$ cat config.mk
export PLATFORM = asap7
export DESIGN_NAME = conv_writeback
export DESIGN_NICKNAME = d
export VERILOG_FILES = /design/src/rtl/conv_writeback_pkg.sv /design/src/rtl/wb_bias_relu_sat.sv /design/src/rtl/conv_writeback.sv
export SDC_FILE = /design/constraint.sdc
export NUM_CORES = 1
export LEC_CHECK = 0
export BUFFER_PORTS_ARGS = -buffer_cell BUFx2_ASAP7_75t_R
export CORE_MARGIN = 1.2
export CORE_UTILIZATION = 30
export CORNER = TC
export CTS_CLUSTER_SIZE = 8
export DETAILED_ROUTE_END_ITERATION = 7
export GPL_ROUTABILITY_DRIVEN = 0
export PLACE_DENSITY = 0.51
export SLEW_MARGIN = 10
export SYNTH_ARGS = -nofsm -noshare
export SYNTH_HDL_FRONTEND = slang
export SYNTH_HIERARCHICAL = 1
export SYNTH_MINIMUM_KEEP_SIZE = 0
export SYNTH_SLANG_ARGS = --single-unit
$ cat constraint.sdc
# times in ps, capacitances in fF
create_clock -name clk -period 525 [get_ports clk]
set_input_delay 26.25 -clock clk [delete_from_list [all_inputs] [get_ports clk]]
set_output_delay 26.25 -clock clk [all_outputs]
set_load 2 [all_outputs]
$ cat src/rtl/conv_writeback_pkg.sv
// -----------------------------------------------------------------------------
// conv_writeback_pkg
//   Shared definitions for the convolution write-back path: default datapath
//   widths, the write-back FSM state encoding and the output saturation
//   limits (the same limits the Accel block clips against).
// -----------------------------------------------------------------------------
package conv_writeback_pkg;

  // Default datapath widths
  localparam int ACC_W_DEF  = 18;  // accumulator / bias width (signed)
  localparam int DATA_W_DEF = 16;  // memory word width (signed result)
  localparam int ADDR_W_DEF = 16;  // memory address width

  // Signed saturation limits for a DATA_W_DEF-bit result
  localparam int SAT_MAX = (2 ** (DATA_W_DEF - 1)) - 1;
  localparam int SAT_MIN = -(2 ** (DATA_W_DEF - 1));

  // Write-back frame sequencer states
  typedef enum logic [1:0] {
    ST_IDLE  = 2'd0,  // waiting for start
    ST_RUN   = 2'd1,  // accepting pixels from the result stream
    ST_DRAIN = 2'd2,  // last pixel taken, final write still pending
    ST_FIN   = 2'd3   // one-cycle done pulse
  } wb_state_e;

endpackage : conv_writeback_pkg

$ cat src/rtl/wb_bias_relu_sat.sv
// -----------------------------------------------------------------------------
// wb_bias_relu_sat
//   Combinational pixel post-processing: adds a signed bias to a signed
//   accumulator value at full precision (one extra bit, cannot overflow),
//   optionally clamps negative sums to zero, then saturates to a signed
//   DATA_W-bit word.
// Ports
//   acc      in   ACC_W   signed accumulator value
//   bias     in   ACC_W   signed bias
//   relu_en  in   1       1 = negative sums become 0
//   pix      out  DATA_W  saturated signed result
// -----------------------------------------------------------------------------
module wb_bias_relu_sat
  import conv_writeback_pkg::*;
#(
  parameter int ACC_W  = ACC_W_DEF,
  parameter int DATA_W = DATA_W_DEF
) (
  input  logic signed [ACC_W-1:0]  acc,
  input  logic signed [ACC_W-1:0]  bias,
  input  logic                     relu_en,
  output logic signed [DATA_W-1:0] pix
);

  localparam int SUM_W = ACC_W + 1;

  // Saturation bounds expressed at sum width so the compare stays signed.
  localparam logic signed [SUM_W-1:0] LIM_MAX =
    {{(SUM_W - DATA_W + 1){1'b0}}, {(DATA_W - 1){1'b1}}};
  localparam logic signed [SUM_W-1:0] LIM_MIN =
    {{(SUM_W - DATA_W + 1){1'b1}}, {(DATA_W - 1){1'b0}}};

  logic signed [SUM_W-1:0] sum;
  logic signed [SUM_W-1:0] clip;

  always_comb begin
    // Explicit sign extension: both operands widened before the add.
    sum  = {acc[ACC_W-1], acc} + {bias[ACC_W-1], bias};
    clip = sum;
    if (relu_en && sum[SUM_W-1]) begin
      clip = '0;
    end

    if (clip > LIM_MAX) begin
      pix = LIM_MAX[DATA_W-1:0];
    end else if (clip < LIM_MIN) begin
      pix = LIM_MIN[DATA_W-1:0];
    end else begin
      pix = clip[DATA_W-1:0];
    end
  end

endmodule : wb_bias_relu_sat

$ cat src/rtl/conv_writeback.sv
// -----------------------------------------------------------------------------
// conv_writeback
//   Output side of the convolution datapath. Takes the Accel result stream
//   (one signed accumulator value per output pixel, raster order), applies
//   bias / optional ReLU / saturation and writes each pixel to memory at
//   consecutive addresses starting from out_memory_offset. done pulses for
//   one cycle once the final write has been accepted by memory.
// Ports
//   clk, rst            clock / asynchronous active-high reset
//   start               1-cycle pulse, accepted only when idle; latches config
//   out_dim             frame side length (out_dim x out_dim pixels)
//   out_memory_offset   address of pixel (0,0)
//   filter_bias         signed bias added to every pixel
//   relu_en             clamp negative sums to 0
//   in_valid/in_data/in_ready      result stream handshake
//   mem_we/mem_addr/mem_wdata/mem_ready  memory write handshake
//   busy                high while a frame is in progress
//   done                1-cycle pulse at frame completion
// -----------------------------------------------------------------------------
module conv_writeback
  import conv_writeback_pkg::*;
#(
  parameter int ACC_W  = ACC_W_DEF,
  parameter int DATA_W = DATA_W_DEF,
  parameter int ADDR_W = ADDR_W_DEF
) (
  input  logic              clk,
  input  logic              rst,
  input  logic              start,
  input  logic [7:0]        out_dim,
  input  logic [ADDR_W-1:0] out_memory_offset,
  input  logic [ACC_W-1:0]  filter_bias,
  input  logic              relu_en,
  input  logic              in_valid,
  input  logic [ACC_W-1:0]  in_data,
  output logic              in_ready,
  output logic              mem_we,
  output logic [ADDR_W-1:0] mem_addr,
  output logic [DATA_W-1:0] mem_wdata,
  input  logic              mem_ready,
  output logic              busy,
  output logic              done
);

  wb_state_e         state_q, state_d;
  logic [7:0]        dim_q, dim_d;
  logic [ACC_W-1:0]  bias_q, bias_d;
  logic              relu_q, relu_d;
  logic [7:0]        col_q, col_d;
  logic [7:0]        row_q, row_d;
  logic [ADDR_W-1:0] addr_q, addr_d;        // address of the next pixel taken
  logic              mem_we_q, mem_we_d;
  logic [ADDR_W-1:0] mem_addr_q, mem_addr_d;
  logic [DATA_W-1:0] mem_wdata_q, mem_wdata_d;

  logic              in_accept;
  logic              wr_accept;
  logic              last_pix;
  logic [7:0]        dim_m1;
  logic [DATA_W-1:0] pix;

  wb_bias_relu_sat #(
    .ACC_W  (ACC_W),
    .DATA_W (DATA_W)
  ) u_bias_relu_sat (
    .acc     (in_data),
    .bias    (bias_q),
    .relu_en (relu_q),
    .pix     (pix)
  );

  // Output register can take a new pixel when empty or emptying this cycle.
  assign in_ready  = (state_q == ST_RUN) && (!mem_we_q || mem_ready);
  assign in_accept = in_valid && in_ready;
  assign wr_accept = mem_we_q && mem_ready;
  assign dim_m1    = dim_q - 8'd1;
  assign last_pix  = (col_q == dim_m1) && (row_q == dim_m1);

  assign mem_we    = mem_we_q;
  assign mem_addr  = mem_addr_q;
  assign mem_wdata = mem_wdata_q;
  assign busy      = (state_q == ST_RUN) || (state_q == ST_DRAIN);
  assign done      = (state_q == ST_FIN);

  always_comb begin
    // NOTE: every signal gets its hold value first so no path can infer a latch.
    state_d     = state_q;
    dim_d       = dim_q;
    bias_d      = bias_q;
    relu_d      = relu_q;
    col_d       = col_q;
    row_d       = row_q;
    addr_d      = addr_q;
    mem_we_d    = mem_we_q;
    mem_addr_d  = mem_addr_q;
    mem_wdata_d = mem_wdata_q;

    unique case (state_q)
      ST_IDLE: begin
        if (start) begin
          dim_d   = out_dim;
          bias_d  = filter_bias;
          relu_d  = relu_en;
          col_d   = '0;
          row_d   = '0;
          addr_d  = out_memory_offset;
          state_d = (out_dim != 8'd0) ? ST_RUN : ST_FIN;
        end
      end
      ST_RUN: begin
        if (in_accept) begin
          // Address walks linearly; wraps naturally at 2^ADDR_W.
          addr_d = addr_q + ADDR_W'(1);
          if (col_q == dim_m1) begin
            col_d = '0;
            row_d = row_q + 8'd1;
          end else begin
            col_d = col_q + 8'd1;
          end
          if (last_pix) begin
            state_d = ST_DRAIN;
          end
        end
      end
      ST_DRAIN: begin
        if (wr_accept) begin
          state_d = ST_FIN;
        end
      end
      ST_FIN: begin
        state_d = ST_IDLE;
      end
      default: state_d = ST_IDLE;
    endcase

    // Output register: a new pixel takes priority, so a simultaneous write
    // accept and pixel accept keeps mem_we high with the new contents.
    if (in_accept) begin
      mem_we_d    = 1'b1;
      mem_addr_d  = addr_q;
      mem_wdata_d = pix;
    end else if (wr_accept) begin
      mem_we_d    = 1'b0;
    end
  end

  // NOTE: state registers use non-blocking assignments so every flop samples
  // pre-edge values regardless of process evaluation order.
  always_ff @(posedge clk or posedge rst) begin
    if (rst) begin
      state_q     <= ST_IDLE;
      dim_q       <= '0;
      bias_q      <= '0;
      relu_q      <= 1'b0;
      col_q       <= '0;
      row_q       <= '0;
      addr_q      <= '0;
      mem_we_q    <= 1'b0;
      mem_addr_q  <= '0;
      mem_wdata_q <= '0;
    end else begin
      state_q     <= state_d;
      dim_q       <= dim_d;
      bias_q      <= bias_d;
      relu_q      <= relu_d;
      col_q       <= col_d;
      row_q       <= row_d;
      addr_q      <= addr_d;
      mem_we_q    <= mem_we_d;
      mem_addr_q  <= mem_addr_d;
      mem_wdata_q <= mem_wdata_d;
    end
  end

endmodule : conv_writeback

==> run summary, run 1 <==
status = completed
Final Util = 0.3726
Clk pwr share = 0.088
Internal Power = 0.0008800 W
Layout area overhead = 22.40%
mapped cell area = 97.56 µm²
die height = 20.43 µm
Worst EP required = 577 ps
Max Fclk = 2203 MHz
Reg2Reg Depth = 10
crit path time final = 454.0 ps
ranking of synthesized cells by area = DFFASRHQNx1 (37%), OA21x2 (8.1%), AO21x1 (5.4%)
FF-to-FF End = mem_wdata[14]
Worst setup SP type = flop
total power = 0.001535 W
Net Switching = 0.0006552 W
Least-Margin Pin Slew = 222.5 ps
Sink Count = 94
post-CTS sizing = 0
Hold WC Path Type = primary input to flop
unrepaired setup endpoints after global routing = false
M2 wire length = 1034 µm
GRT Total Usage = 0.06676
Min Hold Slack = 5.661 ps
Via-to-Cell Ratio = 6.758
cell taking the most area after synthesis = DFFASRHQNx1
Leakage = 80.85 nW
crit path DAT = 506 ps
Top Family by Delay on Critical Path = compound AO/OA/AOI/OAI gates
setup TNS = 0 ps
row count = 66
core area = 320.4 µm²
TritonCTS clock tree = built
wire length on M3 = 1026 µm
Clock Path Buffers = 2
GRT overflow = 0
layout filler cell count = 1686
Mapped Avg Cell Area = 0.1347 µm²
WP depth = 10
pin count of the biggest net entering global routing = 69
count of cell types in the netlist = 42
Worst slew margin = 0.3046
M4 WL post-DR = 140 µm
total I/O pin count = 102
Worst VDD drop = 4058 µV
flops & latches, synth = 94
Slowest cell on crit path = DFFASRHQNx1
register area share after synthesis = 0.3653
First-pass DRT Iterations = 4
Final Skew = 5.999 ps
prevailing post-synth register cell = DFFASRHQNx1
Num CTS Buffers = 9
die area = 417.5 µm²
switch share = 0.4267
end point of the critical path = mem_wdata[14]
YS warnings = 33
Setup violations, final = 0
DP Worst Slack = 80.16 ps
synthesized instance count = 724
sequential share of power = 0.273
r2r startpoint = bias_q[3]
Iter 0 DRT Violations = 220
Clock transition at path regs = 35 ps
CP max stage delay = 60 ps
via count = 7589
share of post-route cells with drive strength above 1 = 0.4238
Critical Path Source = bias_q[3]
Inserted Diodes = 0
Pwr Density = 12860 nW/µm²
worst-skew pair later-pin latency = 72 ps
Initial Util = 0.3044
Die X = 20.43 µm
Final Hold Fails = 0
Comb pwr share = 0.639
CTS H-tree lvls = 3
CP Cell Sequence = INVx1 > OA211x2 > AO221x1 > OA211x2 > OA21x2 > OR4x1 > NAND3x1 > OA31x2 > AO221x2 > OA21x2
final period utilization = 0.8648
sequential cell area = 35.63 µm²
Setup CP Type = flop to flop
Synth top area share = 0.3653
wire per inst = 2.025 µm
Async SR Flop Fraction = 1.000
multi-input logic area = 55.05 µm²
DRC viols = 0
worst-path fanout max = 13
hpwl dp = 1643 µm
WP buf/inv = 1
setup ws final = 70.98 ps
CTS root buf = BUFx4
global-route wire length before repair = 3575 µm
ANT nets after route = 0
drt total wl = 2274 µm
kind of end point of the critical path = flop
Nets = 1053
register-to-register setup slack = 71 ps
max-slew violation count = 0
number of max-cap violations = 0
vias in the first global route = 6983
I/O Buffers = 101
[through the flow]
stage	cells	area (µm²)
detailed placement	1022	110.8
CTS	1118	119.0
floorplan	817	101.6
finish	1123	119.4
global route	1123	119.4
global placement	1022	110.8
[power groups by stage]
stage          clock [W]  combinational [W]  sequential (W)
2_1_floorplan          0           0.000859        0.000412
3_3_place_gp           0           0.000971        0.000427
3_5_place_dp           0           0.000972        0.000428
4_1_cts         0.000139           0.000985        0.000420
5_1_grt         0.000145            0.00104        0.000427
6_report        0.000135           0.000982        0.000419
[flip-flops by register name, summed over array words and instances (netlist names)]
| name | count |
|---|---|
| relu_q | 1 |
| bias_q | 18 |
| dim_q | 8 |
| mem_addr | 16 |
| mem_wdata | 16 |
| row_q | 8 |
| state_q | 2 |
| col_q | 8 |
| mem_we | 1 |
| addr_q | 16 |
[cells by family after synthesis]
family / synth area share
compound gates: 0.2711
xor+xnor: 0.08713
fa+ha+maj: 0.01285
buf+inv: 0.06994
flops: 0.3653
other cells: 0.0004484
simple gates: 0.1932
[metal layers]
layer | share of wire | GRT usage | vias up
M7 | 0 | 0 | -
M6 | 0 | 0 | 0
M5 | 0.032 | 0.01807 | 0
M4 | 0.062 | 0.01670 | 70
M3 | 0.45 | 0.1249 | 297
M2 | 0.45 | 0.1670 | 4262
M1 | - | - | 2960
[timing repair]
action	in CTS	in global routing
hold endpoints to repair	58	5
hold buffers	80	5
setup buffers	0	0
[cell usage after synthesis (all sizes together), types with 4 or more instances]
library cell,n
NOR2,20
OR3,22
AND4,8
OR2,13
NAND2,50
AOI21,5
BUF,36
AO21,62
AND2,32
OR4,11
OAI21,10
OA21,77
NAND3,4
DFFASRHQN,94
XNOR2,22
AOI211,4
AND3,34
OA211,12
AO22,6
MAJ,8
XOR2,31
AO221,23
INV,93
AOI22,8
AO32,16
OR5,5
[final cells by class]
cell class | instances | share of cell area
tap | 132 | 0.03223
clock inverter | 7 | 0.01245
sequential | 94 | 0.2984
clock buffer | 9 | 0.007692
tie | 94 | 0.03443
timing repair buffer | 194 | 0.1194
multi-input combinational | 500 | 0.4611
inverter | 93 | 0.03431
[worst register-to-register path, stage by stage (launching register included)]
cell and delay (ps):
DFFASRHQNx1 60, INVx1 23, OA211x2 46, AO221x1 34
OA211x2 36, OA21x2 33, OR4x1 43, NAND3x1 53
OA31x2 59, AO221x2 29, OA21x2 21
[worst min path at each step]
stage / start / to / slack, ps / cells past startpoint
2_1_floorplan: out_memory_offset[6] / addr_q[6] / 33 / 2
3_3_place_gp: out_memory_offset[6] / addr_q[6] / 53 / 3
3_5_place_dp: out_memory_offset[6] / addr_q[6] / 54 / 3
4_1_cts: mem_ready / mem_we / 2 / 4
5_1_grt: filter_bias[13] / bias_q[13] / 0.4 / 4
6_report: filter_bias[13] / bias_q[13] / 6 / 4
[cells in the final DEF, fill, tap and decap left out, types with 4 or more instances in the layout]
master / Yosys / final
AND2x2: 31 / 31
AND3x1: 34 / 34
AND4x1: 8 / 8
AO21x1: 60 / 60
AO221x1: 19 / 19
AO221x2: 4 / 4
AO22x1: 6 / 6
AO32x1: 16 / 16
AOI211x1: 4 / 4
AOI21x1: 5 / 5
AOI22x1: 8 / 8
BUFx2: 33 / 186
BUFx3: 1 / 8
BUFx4: 0 / 9
DFFASRHQNx1: 94 / 94
INVx1: 93 / 92
MAJx2: 8 / 8
NAND2x1: 50 / 50
NAND3x1: 4 / 4
NOR2x1: 20 / 20
OA211x2: 12 / 12
OA21x2: 77 / 77
OAI21x1: 10 / 10
OR2x2: 13 / 13
OR3x1: 22 / 22
OR4x1: 11 / 11
OR5x1: 5 / 5
TIEHIx1: 1 / 94
XNOR2x2: 22 / 22
XOR2x2: 31 / 31
No activity file was read; power rests on OpenSTA's default activity.
==> inputs of run 2 (changes only) <==
--- a/config.mk
+++ b/config.mk
@@ -5,14 +5,14 @@
 export SDC_FILE = /design/constraint.sdc
 export NUM_CORES = 1
 export LEC_CHECK = 0
-export BUFFER_PORTS_ARGS = -buffer_cell BUFx2_ASAP7_75t_R
 export CORE_MARGIN = 1.2
 export CORE_UTILIZATION = 30
 export CORNER = TC
 export CTS_CLUSTER_SIZE = 8
 export DETAILED_ROUTE_END_ITERATION = 7
+export DONT_BUFFER_PORTS = 1
 export GPL_ROUTABILITY_DRIVEN = 0
-export PLACE_DENSITY = 0.51
+export PLACE_DENSITY = 0.48
 export SLEW_MARGIN = 10
 export SYNTH_ARGS = -nofsm -noshare
 export SYNTH_HDL_FRONTEND = slang
==> run summary, run 2 (synthesized netlist as in run 1, its figures left out) <==
Die X = 20.43 µm
share of post-route cells with drive strength above 1 = 0.3860
Reg2Reg Depth = 12
register-to-register setup slack = 76 ps
ANT nets after route = 0
Hold WC Path Type = primary input to flop
Clock Path Buffers = 2
r2r startpoint = bias_q[0]
Nets = 992
TritonCTS clock tree = built
Worst setup SP type = flop
die area = 417.5 µm²
worst-skew pair later-pin latency = 69 ps
First-pass DRT Iterations = 4
Worst EP required = 588 ps
crit path time final = 449.5 ps
pin count of the biggest net entering global routing = 61
Least-Margin Pin Slew = 216.0 ps
total I/O pin count = 102
Setup violations, final = 0
Layout area overhead = 17.19%
status = completed
Pwr Density = 13460 nW/µm²
Top reg by flops = bias_q
most frequent cells in the layout = BUFx2 (128), DFFASRHQNx1 (94), TIEHIx1 (94)
number of max-cap violations = 0
Iter 0 DRT Violations = 216
Final Skew = 6.027 ps
Leakage = 76.61 nW
Via-to-Cell Ratio = 6.907
global-route wire length before repair = 3535 µm
Final Non-Filler Cells = 1062
unrepaired setup endpoints after global routing = false
crit path DAT = 512 ps
worst-path fanout max = 18
I/O Buffers = 0
hpwl dp = 1643 µm
via count = 7335
Inserted Diodes = 0
Cells after DPL = 920
GRT Total Usage = 0.06701
FF-to-FF End = mem_wdata[14]
final period utilization = 0.8561
DRC viols = 0
end point of the critical path = mem_wdata[14]
row count = 66
Clock transition at path regs = 32 ps
leading cell type in the layout, fill and taps excluded = BUFx2
Max Fclk = 2225 MHz
GRT overflow = 0
vias in the first global route = 6551
Initial Util = 0.3044
Worst slew margin = 0.3249
Final Hold Fails = 0
max-slew violation count = 0
CTS root buf = BUFx4
Critical Path Source = bias_q[0]
Num CTS Buffers = 9
drt total wl = 2317 µm
CTS H-tree lvls = 3
Setup CP Type = flop to flop
max reg flops = 18
wire per inst = 2.182 µm
Sink Count = 94
die height = 20.43 µm
kind of end point of the critical path = flop
Worst VDD drop = 2883 µV
WHS Path Cells = 5
core area = 320.4 µm²
setup TNS = 0 ps
-- run 2: cell types whose count changed in the layout (fill, tap and decap cells not counted), sizes merged --
cell     before  now
CKINVDC       3    0
INV          97   96
BUF         203  146
-- run 2: cell type report --
cell class                      count  area, µm²
Sequential cell                    94      35.63
Multi-Input combinational cell    500      55.05
Clock buffer                       13      1.473
Inverter                           93      4.097
Tie cell                           94      4.112
Tap cell                          132      3.849
Clock inverter                      3     0.3062
Fill cell                        1618      206.1
Timing Repair Buffer              133      9.798
-- run 2: metrics by stage --
step | area [µm²] | hold WS (ps) | util | power (W) | setup WS [ps]
2_1_floorplan | 101.6 | 33.35 | - | 0.001270 | 107.5
3_3_place_gp | 103.4 | 34.27 | 0.3226 | 0.001350 | 83.91
3_5_place_dp | 103.4 | 34.45 | 0.3226 | 0.001351 | 80.41
4_1_cts | 114.2 | 0.3945 | 0.3563 | 0.001549 | 75.34
5_1_grt | 114.3 | 1.631 | 0.3568 | 0.001613 | 61.79
6_report | 114.3 | 1.637 | 0.3568 | 0.001539 | 75.53
-- run 2: worst max-delay path: stages (launching register included) --
cell and delay [ps]:
DFFASRHQNx1 59, INVx1 21, AND2x2 28, FAx1 20
INVx1 18, AO221x1 36, AO21x2 33, AO221x2 44
AO222x2 47, AND2x4 29, OA31x2 45, AO221x2 40
OA21x2 23
-- run 2: worst min path at each step --
stage	from	end	slack, ps
2_1_floorplan	out_memory_offset[6]	addr_q[6]	33
3_3_place_gp	out_memory_offset[6]	addr_q[6]	34
3_5_place_dp	out_memory_offset[6]	addr_q[6]	34
4_1_cts	out_dim[4]	state_q[1]	0.4
5_1_grt	mem_ready	state_q[0]	2
6_report	out_dim[4]	state_q[1]	2
-- run 2: routing by layer --
metal	GRT usage	wire, µm	vias up
M6	0	0	0
M4	0.01951	179	65
M7	0	0	-
M1	-	-	2838
M3	0.1191	1006	304
M5	0.01749	77	0
M2	0.1730	1052	4128
-- run 2: what timing repair did --
| item | in CTS | in global routing |
|---|---|---|
| hold buffers | 124 | 2 |
| endpoints found under the hold margin | 106 | 2 |
| resized for setup | 0 | 0 |
| setup buffers | 0 | 0 |
-- run 2: power by group --
part | internal (W) | switching [W] | leakage [nW]
sequential | 0.000341 | 0.0000792 | 17.1
combinational | 0.000503 | 0.000483 | 57.3
clock | 0.0000542 | 0.0000787 | 2.21
total | 0.000898 | 0.000641 | 76.6
